$ cat src/rtl/multi_prescale_counter.sv
// Multi-channel event counter: one selectable channel counts at a time, channel k
// advancing once every 2^(STEP_LOG2*k) enabled cycles, with wrap/saturate overflow.
module multi_prescale_counter #(
  parameter int WIDTH     = 64,
  parameter int CHANNELS  = 4,
  parameter int STEP_LOG2 = 2
) (
  input  logic                        clk,
  input  logic                        rst_n,
  input  logic                        en,
  input  logic [$clog2(CHANNELS)-1:0] slt,
  input  logic                        mode,
  input  logic                        clr,
  output logic [WIDTH*CHANNELS-1:0]   count,
  output logic [CHANNELS-1:0]         ovf,
  output logic                        tick
);

  localparam int SW = $clog2(CHANNELS);
  localparam int PW = (STEP_LOG2 * (CHANNELS - 1) > 0) ? STEP_LOG2 * (CHANNELS - 1) : 1;

  // Terminal prescaler value for channel k: low STEP_LOG2*k bits set.
  function automatic logic [PW-1:0] term_of(input int k);
    logic [PW-1:0] t;
    t = '0;
    for (int i = 0; i < PW; i++) begin
      if (i < STEP_LOG2 * k) t[i] = 1'b1;
    end
    return t;
  endfunction

  logic [WIDTH-1:0]    cnt_q [CHANNELS];
  logic [PW-1:0]       psc_q [CHANNELS];
  logic [CHANNELS-1:0] sel;
  logic [CHANNELS-1:0] at_term;

  // An out-of-range slt matches no channel, so nothing updates and clr is ignored.
  always_comb begin
    sel     = '0;
    at_term = '0;
    for (int k = 0; k < CHANNELS; k++) begin
      sel[k]     = (slt == SW'(k));
      at_term[k] = (psc_q[k] == term_of(k));
    end
  end

  assign tick = rst_n & en & ~clr & (|(sel & at_term));

  always_ff @(posedge clk or negedge rst_n) begin
    if (!rst_n) begin
      for (int k = 0; k < CHANNELS; k++) begin
        cnt_q[k] <= '0;
        psc_q[k] <= '0;
      end
      ovf <= '0;
    end else begin
      for (int k = 0; k < CHANNELS; k++) begin
        if (sel[k]) begin
          if (clr) begin
            cnt_q[k] <= '0;
            psc_q[k] <= '0;
            ovf[k]   <= 1'b0;
          end else if (en) begin
            if (at_term[k]) begin
              psc_q[k] <= '0;
              if (&cnt_q[k]) begin
                // mode 1 saturates by leaving the all-ones value in place
                ovf[k] <= 1'b1;
                if (!mode) cnt_q[k] <= '0;
              end else begin
                cnt_q[k] <= cnt_q[k] + WIDTH'(1);
              end
            end else begin
              psc_q[k] <= psc_q[k] + PW'(1);
            end
          end
        end
      end
    end
  end

  for (genvar k = 0; k < CHANNELS; k++) begin : g_pack
    assign count[k*WIDTH +: WIDTH] = cnt_q[k];
  end

endmodule

$ cat config.mk
export PLATFORM = asap7
export DESIGN_NAME = multi_prescale_counter
export DESIGN_NICKNAME = d
export VERILOG_FILES = /design/src/rtl/multi_prescale_counter.sv
export SDC_FILE = /design/constraint.sdc
export NUM_CORES = 1
export LEC_CHECK = 0
export BUFFER_PORTS_ARGS = -buffer_cell BUFx2_ASAP7_75t_R
export CORE_ASPECT_RATIO = 0.8
export CORE_MARGIN = 1
export CORE_UTILIZATION = 60
export CORNER = TC
export DETAILED_ROUTE_END_ITERATION = 12
export GPL_ROUTABILITY_DRIVEN = 1
export PLACE_DENSITY = 0.93
export SYNTH_ARGS = -nofsm -noshare
export SYNTH_HDL_FRONTEND = slang
export SYNTH_SLANG_ARGS = --single-unit
$ cat constraint.sdc
# times in ps, capacitances in fF
create_clock -name clk -period 470 [get_ports clk]
set_input_delay 94 -clock clk [delete_from_list [all_inputs] [get_ports clk]]
set_output_delay 94 -clock clk [all_outputs]
set_load 3 [all_outputs]
After elaboration in Yosys (flattened, before gate mapping)
Cells that the tools add are included.
Widths: inputs -> output; s select.
Operators by class
  $add $sub $neg: 8
  equality and inequality tests: 10
  muxes and demuxes: 45
  bitwise logic cells: 5
  reductions and logical operators: 28
Operator list (number)
  $mux 64: 17
  $add 64x1->64 const B: 4
  $reduce_and 64->1: 4
  $mux 6: 12
  $reduce_and 4->1: 8
  $add 6x1->6 const B: 4
  $reduce_bool 2->1: 9
  $mux 1: 16
  $ne 3x3->1 const B: 4
  $reduce_and 2->1: 4
  $eq 6x2->1 const B: 1
  $eq 6x4->1 const B: 1
  $eq 6x6->1 const B: 1
  $logic_not 6->1: 1
  $and 4x4->4: 1
  $eq 2x2->1 const B: 2
  $reduce_or 4->1: 1
  $and 1x1->1: 3
  $eq 2x1->1 const B: 1
  $logic_not 2->1: 1
  $not 1->1: 1
Storage, ports and cells
  register bits after elaboration: 284
  output and inout bits: 261
  word-level logic and storage cells: 108

Logic depth before layout (Yosys ltp)
Gate-level depths: netlist (run 1).
  depth in word-level cells: 5
  depth in mapped cells: 11
  mapped depth without buffers: 6

Least setup slack after synthesis (run 1)
OpenSTA, ideal clock, no wires.
  kind: input to register
  start: in clr
  end: reg cnt_q (netlist bit count[94])
  setup time: 28.3 ps
  data arrival time: 370.9 ps
  setup slack: 70.8 ps
  stages on the path: 10
  buffers on the path: 4
  path through: BUFx2 > OR2x2 > BUFx2 > AND5x1 > NAND2x1 > AO21x1 > BUFx2 > BUFx3 > OR3x1 > OAI21x1
Between the ends
  cells in the longest elaborated chain, start to end: 2
RTL lines
  start, declared: RTL line 13  | input logic clr,
  $ne 3x3->1 (no line) or $reduce_bool 2->1 (tied branches)
  $reduce_and 4->1 (no line)
  end signal, assigned by index: RTL line 71  | cnt_q[k] <= cnt_q[k] + WIDTH'(1);
  end, declared: RTL line 32  | logic [WIDTH-1:0] cnt_q [CHANNELS];
Several ways; a longest one is shown, not always the timed one.
A chain may end at the register's enable or synchronous reset.

Worst setup path after layout (run 1)
  start: reg cnt_q (netlist bit count[4])
  end: reg cnt_q (netlist bit count[13])
Between the ends
  cells in the longest elaborated chain, start to end: 5
RTL lines
  $add 64x1->64 or $reduce_and 64->1 (tied branches): RTL line 71, 66
  $mux 64: RTL line 66  | if (&cnt_q[k]) begin
  $mux 64: RTL line 64  | if (at_term[k]) begin
  $mux 64: RTL line 63  | end else if (en) begin
  $mux 64: RTL line 59  | if (clr) begin
Several ways; a longest one is shown, not always the timed one. The select of a mux whose other input is x is not followed.

==> reports/qor.yml, run 1 <==
slew_headroom_pct: 30.7
critPathArrivalTime_ps: 525
worst-setup-path-type: "flop to flop"
p_sw_share_pct: 38.5
status: "completed"
place_congestion: 0.621
worstSkewPairLatency_ps: 88
place_area_um2: 318
crit_path_end_kind: "flop"
ir_drop_v: 0.00271
crit_start: "count[4]"
wl_m2_um: 2290
final_core_util_pct: 68.3
core_um2: 474
finalCriticalPeriod_ps: 464
worstPathMaxFanout: 38
cp-start-kind: "flop"
synth.distinct_cells: 43
vias_per_cell: 8.91
grt_max_degree: 95
fin_area_um2: 324
initial_utilization_pct: 60.5
cp-endpoint: "count[13]"
slew_violations: 0
wl_m4_um: 1340
preCtsSetupSlack_ps: 29.3
p_seq_share_pct: 40.9
setup_tns_ps: 0
reg2reg_depth: 7
ys.flop_type: "DFFASRHQNx1"
final_cell_mix: "INVx1 (292), DFFASRHQNx1 (284), TIEHIx1 (284), BUFx2 (268), OR4x1 (184)"
rsz0062_at_grt: "no"
dr_wl_m3_um: 3650
ys_ff_latch: 284
worst_r2r_startpoint: "count[4]"
cts_buffer_depth: 3
worst_pin_slew_ps: 222
power_w: 0.00151
postCtsSetupBuffers: 0
die-area_um2: 571
dieWidth_um: 26.5
cts-root-buf: "BUFx8"
final_common_cell: "INVx1"
r2r_slack_ps: 6
p_leak_nw: 245
worstPathRequired_ps: 531
setup_ws_ps: 6.37
vias: 25200
ys_warn_count: 1
fmax_ghz: 2.16
routed_wl_um: 7510
pwr-share-comb_pct: 24.0
antenna_cells: 0
grt_pass1_wl_um: 11600
seq_area_frac_synth_pct: 37.5
power.density_mw_per_mm2: 4660
grt_pass1_vias: 22000
synthArstFlopShare_pct: 100
finalSetupViolations: 0
dp.final_hpwl_um: 5370
cts.sinks: 284
synth_area_um2: 287
gr-total-overflow: 0
syn_area_per_cell_um2: 0.132
finalCritPeriodShare_pct: 98.6
cts_buffers: 17
fp.dieH_um: 21.6
dr.pass1.iters: 4
synth_top_area_cell: "DFFASRHQNx1"
avgRoutedWirePerCell_um: 2.66
max_cap_viol_count: 0
clockPowerShare_pct: 35.1
drive_gt1_share_pct: 23.1
clk_pin_slew_ps: 19
drtIter0Drc: 755
area_growth_pct: 12.9
synthCells: 2183
detail-route-antenna-nets: 0
nets: 2680
finalClockSkew_ps: 8.75
htreeDepth: 1
cts_tree: "built"
power_switching_w: 0.000582
portBuffers: 267
internal-power_w: 0.000929
drc_errors: 0
pin_count: 268
finalHoldViolCount: 0
grt_usage_pct: 15.3
post_cts_resized: 0
holdBufCountCts: 0
num_rows: 72
synth_top_area_share_pct: 37.5
min_path_type: "input pin to asynchronous set/reset pin"
synth_area_leaders: "DFFASRHQNx1 (37%), OR4x1 (6.5%), OAI22x1 (4.5%)"
r2r-end: "count[13]"
-- cell usage after synthesis (61+ instances only) --
cell type    count
OAI21x1         82
AO21x1         134
OAI22x1         89
BUFx2          118
OR4x1          184
INVx1          293
AND3x1         100
NOR2x1         132
OR2x2           61
NAND2x1         90
DFFASRHQNx1    284
OR3x1          145
-- cells by family after synthesis --
| logic type | share of synthesized area (%) |
|---|---|
| simple gates | 29.5 |
| compound gates | 23.7 |
| buf+inv | 8.95 |
| flops | 37.5 |
| xor+xnor | 0.447 |
| other cells | 0.0152 |
-- worst max-delay path, cell delays in order (launching register included) --
cell and delay (ps):
DFFASRHQNx1 78, OR5x1 68, OR2x2 40, OR4x1 49, OR4x1 59, BUFx3 49, OA211x2 62, OAI22x1 16
-- area by class of cell --
cell class / instances / area, um^2
repair buffers: 340 / 26.8
inverters: 293 / 12.9
flip-flops and latches: 284 / 108
multi-input cells: 1453 / 154
clock buffers: 22 / 5.77
well taps: 144 / 4.20
clock inverters: 6 / 0.583
tie cells: 284 / 12.4
fillers: 2338 / 150
-- worst min-delay path by stage --
stage | from | to | slack [ps]
2_1_floorplan | ovf[2] | ovf[2] | 56
3_3_place_gp | ovf[2] | ovf[2] | 59
3_5_place_dp | ovf[2] | ovf[2] | 59
4_1_cts | rst_n | count[37] | 0.5
5_1_grt | rst_n | count[34] | 16
6_report | rst_n | count[34] | 18
-- sequential cells by signal, summed over array words and instances (netlist names) --
register and cells:
count 256, ovf 4, psc_q 24
-- through the flow --
stage / hold WS, ps / std cells
floorplan: 56.4 / 2466
global placement: 59.0 / 2797
detailed placement: 59.1 / 2797
CTS: 0.543 / 2825
global route: 16.0 / 2826
finish: 18.3 / 2826
-- metal layers --
layer	up-vias	track usage (%)	part of all wire, %
M1	8668	-	-
M2	13400	37.3	30
M3	2885	30.9	49
M4	284	3.92	18
M5	0	2.52	3.2
M6	0	0	0
M7	-	0	0
-- power by group through the flow --
| stage | clock, W | sequential (W) | combinational (W) |
|---|---|---|---|
| 6_report | 0.000530 | 0.000618 | 0.000363 |
| 2_1_floorplan | 0 | 0.000607 | 0.000272 |
| 5_1_grt | 0.000550 | 0.000622 | 0.000379 |
| 3_3_place_gp | 0 | 0.000624 | 0.000354 |
| 3_5_place_dp | 0 | 0.000627 | 0.000360 |
| 4_1_cts | 0.000531 | 0.000617 | 0.000361 |
Note: power is estimated with default switching activity, not from simulation.
==> inputs of run 2 (changes only) <==
--- a/config.mk
+++ b/config.mk
@@ -8,11 +8,11 @@
 export BUFFER_PORTS_ARGS = -buffer_cell BUFx2_ASAP7_75t_R
 export CORE_ASPECT_RATIO = 0.8
 export CORE_MARGIN = 1
-export CORE_UTILIZATION = 60
+export CORE_UTILIZATION = 55
 export CORNER = TC
 export DETAILED_ROUTE_END_ITERATION = 12
 export GPL_ROUTABILITY_DRIVEN = 1
-export PLACE_DENSITY = 0.93
+export PLACE_DENSITY = 0.88
 export SYNTH_ARGS = -nofsm -noshare
 export SYNTH_HDL_FRONTEND = slang
 export SYNTH_SLANG_ARGS = --single-unit
==> constraint.sdc (replaced) <==
# times in ps, capacitances in fF
create_clock -name clk -period 590 [get_ports clk]
set_input_delay 59 -clock clk [delete_from_list [all_inputs] [get_ports clk]]
set_output_delay 59 -clock clk [all_outputs]
set_load 3 [all_outputs]
==> run 2 against run 1 <==
Compared with the run above: cell area decreased by 0.94%; sequential share of layout area is 0.32 points higher; die area rose by 8.3%; sequential power is 19% lower; setup slack gained 52 ps; hold slack got worse by 8.8 ps; register-to-register slack better by 52 ps; first-iteration DRC count fell by 4.4%; final cell count about the same; clock power shrank 18%; clock skew up 4.0 ps; largest power group unchanged.
==> reports/qor.yml, run 2 (synthesis gave the netlist of run 1 again) <==
status: "completed"  # unchanged
r2r_slack_ps: 59  # was 6 ps
fmax_ghz: 1.88  # was 2.16 GHz
setup_tns_ps: 0  # unchanged
dr.pass1.iters: 4  # unchanged
slew_violations: 0  # unchanged
holdBufCountCts: 4  # was 0
worst_pin_slew_ps: 291  # was 222 ps
num_rows: 75  # was 72
finalCriticalPeriod_ps: 531  # was 464 ps
vias_per_cell: 8.86  # was 8.91
cts_buffer_depth: 3  # unchanged
drive_gt1_share_pct: 21.8  # was 23.1%
worst-setup-path-type: "flop to flop"  # unchanged
post_cts_resized: 0  # unchanged
area_growth_pct: 11.8  # was 12.9%
postCtsSetupBuffers: 0  # unchanged
slew_headroom_pct: 8.94  # was 30.7%
critical-path-max-stage-delay_ps: 133  # was 78 ps
cts_tree: "built"  # unchanged
finalClockSkew_ps: 12.8  # was 8.75 ps
detail-route-antenna-nets: 0  # unchanged
reg2reg_depth: 6  # was 7
final_common_cell: "INVx1"  # unchanged
largest_register_ffs: 256  # unchanged
grt_max_degree: 93  # was 95
drtIter0Drc: 722  # was 755
r2r-end: "count[134]"  # was count[13]
cp_common_cell: "OR4x1"  # unchanged
final_cell_mix: "INVx1 (292), DFFASRHQNx1 (284), TIEHIx1 (284), BUFx2 (272), OR4x1 (184)"  # was INVx1 (292), DFFASRHQNx1 (284), TIEHIx1 (284), BUFx2 (268), OR4x1 (184)
crit_start: "count[146]"  # was count[4]
finalCritPeriodShare_pct: 90.1  # was 98.6%
preCtsSetupSlack_ps: 83.8  # was 29.3 ps
die-area_um2: 618  # was 571 um^2
final_core_util_pct: 62.2  # was 68.3%
initial_utilization_pct: 55.7  # was 60.5%
min_path_type: "input pin to flop"  # was input pin to asynchronous set/reset pin
finalSetupViolations: 0  # unchanged
worstPathMaxFanout: 37  # was 38
setup_ws_ps: 58.6  # was 6.37 ps
power.density_mw_per_mm2: 3750  # was 4660 mW/mm^2
fin_area_um2: 321  # was 324 um^2
grt_pass1_vias: 22300  # was 22,000
critPathArrivalTime_ps: 596  # was 525 ps
nets: 2634  # was 2,680
max_cap_viol_count: 0  # unchanged
place_area_um2: 314  # was 318 um^2
grt_pass1_wl_um: 11700  # was 11,600 um
worst_r2r_startpoint: "count[146]"  # was count[4]
core_um2: 516  # was 474 um^2
place_congestion: 0.627  # was 0.621
antenna_cells: 0  # unchanged
htreeDepth: 1  # unchanged
grt_usage_pct: 14.0  # was 15.3%
avgRoutedWirePerCell_um: 2.66  # about the same
timing.critical_path.buf_inv: 0  # was 1
cts-root-buf: "BUFx8"  # unchanged
gr-total-overflow: 0  # unchanged
worstPathRequired_ps: 654  # was 531 ps
cp-start-kind: "flop"  # unchanged
cts.sinks: 284  # unchanged
final_cells: 2824  # was 2,826
critPathTopFamily: "simple AND/OR/NAND/NOR gates"  # unchanged
drc_errors: 0  # unchanged
path_cells: "OR4x1 -> OR2x2 -> OR3x1 -> OR4x1 -> OA222x2 -> OAI22x1"  # was OR5x1 -> OR2x2 -> OR4x1 -> OR4x1 -> BUFx3 -> OA211x2 -> OAI22x1
pin_count: 268  # unchanged
dieWidth_um: 27.6  # was 26.5 um
portBuffers: 267  # unchanged
worst-path-stages: 6  # was 7
worstSkewPairLatency_ps: 92  # was 88 ps
ir_drop_v: 0.00238  # was 0.00271 V
vias: 25000  # was 25,200
cp_slowest_cell: "OR4x1"  # was DFFASRHQNx1
fp.dieH_um: 22.4  # was 21.6 um
p_leak_nw: 234  # was 245 nW
rsz0062_at_grt: "no"  # unchanged
dp.final_hpwl_um: 5270  # was 5370 um
crit_path_end_kind: "flop"  # unchanged
clk_pin_slew_ps: 16  # was 19 ps
cts_buffers: 17  # unchanged
finalHoldViolCount: 0  # unchanged
routed_wl_um: 7510  # about the same
placed_cells: 2792  # was 2,797
cp-endpoint: "count[134]"  # was count[13]
run 2: cell types whose count changed in the layout (fill, tap and decap cells not counted):
cell	delta
BUFx3	-40
INVx6	-2
BUFx2	+4
BUFx8	+4
INVx4	-4
INVx3	+1
BUFx6f	-9
run 2: layout make-up:
class                   instances  area [um^2]
fillers                      2573          195
inverters                     293         12.9
flip-flops and latches        284          108
tie cells                     284         12.4
repair buffers                294         22.2
well taps                     188         5.48
multi-input cells            1453          154
clock buffers                  27         6.55
clock inverters                 1       0.0729
run 2: how the worst min path moves through the flow:
stage | start | to | cells past startpoint
floorplan | rst_n | count[0] | 0
global placement | ovf[2] | ovf[2] | 1
detailed placement | ovf[2] | ovf[2] | 1
CTS | en | psc_q[10] | 2
global route | en | psc_q[10] | 2
finish | en | psc_q[10] | 2
run 2: stage by stage:
step,total power [W],hold slack [ps]
2_1_floorplan,0.000700,37.8
3_3_place_gp,0.000770,58.6
3_5_place_dp,0.000777,59.4
4_1_cts,0.00120,4.51
5_1_grt,0.00124,4.59
6_report,0.00120,9.53
run 2: report_power, final:
part           total [W]  switching (W)  internal [W]
Clock           0.000432       0.000203      0.000230
Combinational   0.000269       0.000163      0.000106
Sequential      0.000503      0.0000865      0.000417
run 2: metal layers:
layer | wire length [um] | track usage, %
M5 | 236 | 2.51
M6 | 15 | 0
M3 | 3670 | 28.8
M7 | 0 | 0
M4 | 1220 | 3.01
M2 | 2370 | 34.1
==> inputs of run 3 (changes only) <==
==> constraint.sdc (replaced) <==
# times in ps, capacitances in fF
create_clock -name clk -period 590 [get_ports clk]
set_input_delay 29.5 -clock clk [delete_from_list [all_inputs] [get_ports clk]]
set_output_delay 29.5 -clock clk [all_outputs]
set_load 3 [all_outputs]
==> run 3 against run 2 <==
Compared with the run above: power is 2.3% higher; sequential share of layout area is 0.12 points lower; clock power is 6.0% higher; sequential power hardly changed; clock skew is 4.2 ps lower; clock-buffer cell count is 1 higher; register-to-register slack better by 9 ps; critical path depth stayed put; combinational power hardly changed; global-route usage is 0.26 points lower; non-clock buffer count is 2 higher; via count is 0.90% lower.
==> reports/qor.yml, run 3 (synthesis gave the netlist of run 1 again) <==
status: "completed"  # unchanged
finalClockSkew_ps: 8.56  # was 12.8 ps
core_um2: 516  # unchanged
cts_buffers: 18  # was 17
detail-route-antenna-nets: 0  # unchanged
grt_usage_pct: 13.7  # was 14.0%
finalSetupViolations: 0  # unchanged
dieWidth_um: 27.6  # unchanged
drc_errors: 0  # unchanged
htreeDepth: 1  # unchanged
holdBufCountCts: 6  # was 4
place_congestion: 0.624  # was 0.627
largest_register_ffs: 256  # unchanged
finalCriticalPeriod_ps: 522  # was 531 ps
worstSkewPairLatency_ps: 89  # was 92 ps
critPathArrivalTime_ps: 586  # was 596 ps
setup_tns_ps: 0  # unchanged
cts_tree: "built"  # unchanged
r2r_slack_ps: 68  # was 59 ps
die-area_um2: 618  # unchanged
final_core_util_pct: 62.4  # was 62.2%
grt_pass1_vias: 21700  # was 22,300
final_common_cell: "INVx1"  # unchanged
whs_ps: 3.92  # was 9.53 ps
dr_wl_m3_um: 3630  # was 3670 um
dr.pass1.iters: 5  # was 4
fp.dieH_um: 22.4  # unchanged
max_cap_viol_count: 0  # unchanged
num_rows: 75  # unchanged
wl_m4_um: 1240  # was 1220 um
worst_pin_slew_ps: 264  # was 291 ps
grt_pass1_wl_um: 11400  # was 11,700 um
gr-total-overflow: 0  # unchanged
wl_m2_um: 2320  # was 2370 um
post_cts_resized: 0  # unchanged
portBuffers: 267  # unchanged
vias: 24800  # was 25,000
grt_max_degree: 146  # was 93
p_leak_nw: 236  # was 234 nW
worst-setup-path-type: "flop to flop"  # unchanged
cts_buffer_depth: 3  # unchanged
power.density_mw_per_mm2: 3820  # was 3750 mW/mm^2
avgRoutedWirePerCell_um: 2.62  # was 2.66 um
dp.final_hpwl_um: 5120  # was 5270 um
finalHoldViolCount: 0  # unchanged
rsz0062_at_grt: "no"  # unchanged
slew_headroom_pct: 17.4  # was 8.94%
pin_count: 268  # unchanged
fmax_ghz: 1.92  # was 1.88 GHz
min_path_type: "input pin to flop"  # unchanged
finalCritPeriodShare_pct: 88.5  # was 90.1%
vias_per_cell: 8.77  # was 8.86
antenna_cells: 0  # unchanged
worstPathRequired_ps: 654  # about the same
drive_gt1_share_pct: 21.9  # was 21.8%
cp-start-kind: "flop"  # unchanged
nets: 2637  # was 2,634
clk_pin_slew_ps: 17  # was 16 ps
drtIter0Drc: 734  # was 722
cts-root-buf: "BUFx8"  # unchanged
slew_violations: 0  # unchanged
initial_utilization_pct: 55.7  # unchanged
crit_path_end_kind: "flop"  # unchanged
final_cell_mix: "INVx1 (292), DFFASRHQNx1 (284), TIEHIx1 (284), BUFx2 (274), OR4x1 (184)"  # was INVx1 (292), DFFASRHQNx1 (284), TIEHIx1 (284), BUFx2 (272), OR4x1 (184)
worstPathMaxFanout: 37  # unchanged
area_growth_pct: 12.2  # was 11.8%
postCtsSetupBuffers: 0  # unchanged
routed_wl_um: 7400  # was 7510 um
ir_drop_v: 0.00258  # was 0.00238 V
cts.sinks: 284  # unchanged
## run 3: where the power goes
| group | total (W) | internal (W) | switching [W] | leakage [nW] |
|---|---|---|---|---|
| registers | 0.000503 | 0.000417 | 0.0000855 | 41.3 |
| logic | 0.000270 | 0.000107 | 0.000163 | 184 |
| clock network | 0.000458 | 0.000251 | 0.000208 | 11.0 |
## run 3: per-layer routing
| layer | track usage (%) | vias to the layer above | part of all wire (%) |
|---|---|---|---|
| M7 | 0 | - | 0 |
| M3 | 28.3 | 2731 | 49 |
| M4 | 3.20 | 271 | 17 |
| M5 | 2.22 | 4 | 2.8 |
| M6 | 0 | 0 | 0 |
| M2 | 33.4 | 13200 | 31 |
| M1 | - | 8582 | - |
## run 3: worst max-delay path, cell delays in order (launching register included)
cell and delay, ps:
DFFASRHQNx1 80, OR4x1 61, OR2x2 48, OR3x1 64, OR4x1 140, OA222x2 76
OAI22x1 15
## run 3: path summary, 6_finish.rpt
check / start / endpoint / cells after the start
hold / removal: slt[1] / psc_q[14] / 4
max in group asynchronous: rst_n / count[245] / 6
setup reg to reg: count[146] / count[136] / 6
setup / recovery: count[146] / count[136] / 6
hold reg to reg: ovf[2] / ovf[2] / 1
min in group asynchronous: rst_n / count[24] / 5
## run 3: final cells by class
type                    instances  area, um^2
multi-input cells            1453         154
well taps                     188        5.48
clock inverters                 1      0.0729
inverters                     293        12.9
repair buffers                296        22.8
fillers                      2617         194
clock buffers                  28        7.12
tie cells                     284        12.4
flip-flops and latches        284         108
## run 3: stage by stage
stage / cells / setup slack (ps) / total power, W / instance area, um^2
6_report: 2827 / 67.9 / 0.00123 / 322
5_1_grt: 2827 / 58.6 / 0.00127 / 322
4_1_cts: 2825 / 77.7 / 0.00123 / 322
3_5_place_dp: 2790 / 78.8 / 0.000777 / 314
3_3_place_gp: 2790 / 85.1 / 0.000771 / 314
2_1_floorplan: 2466 / 191 / 0.000700 / 300
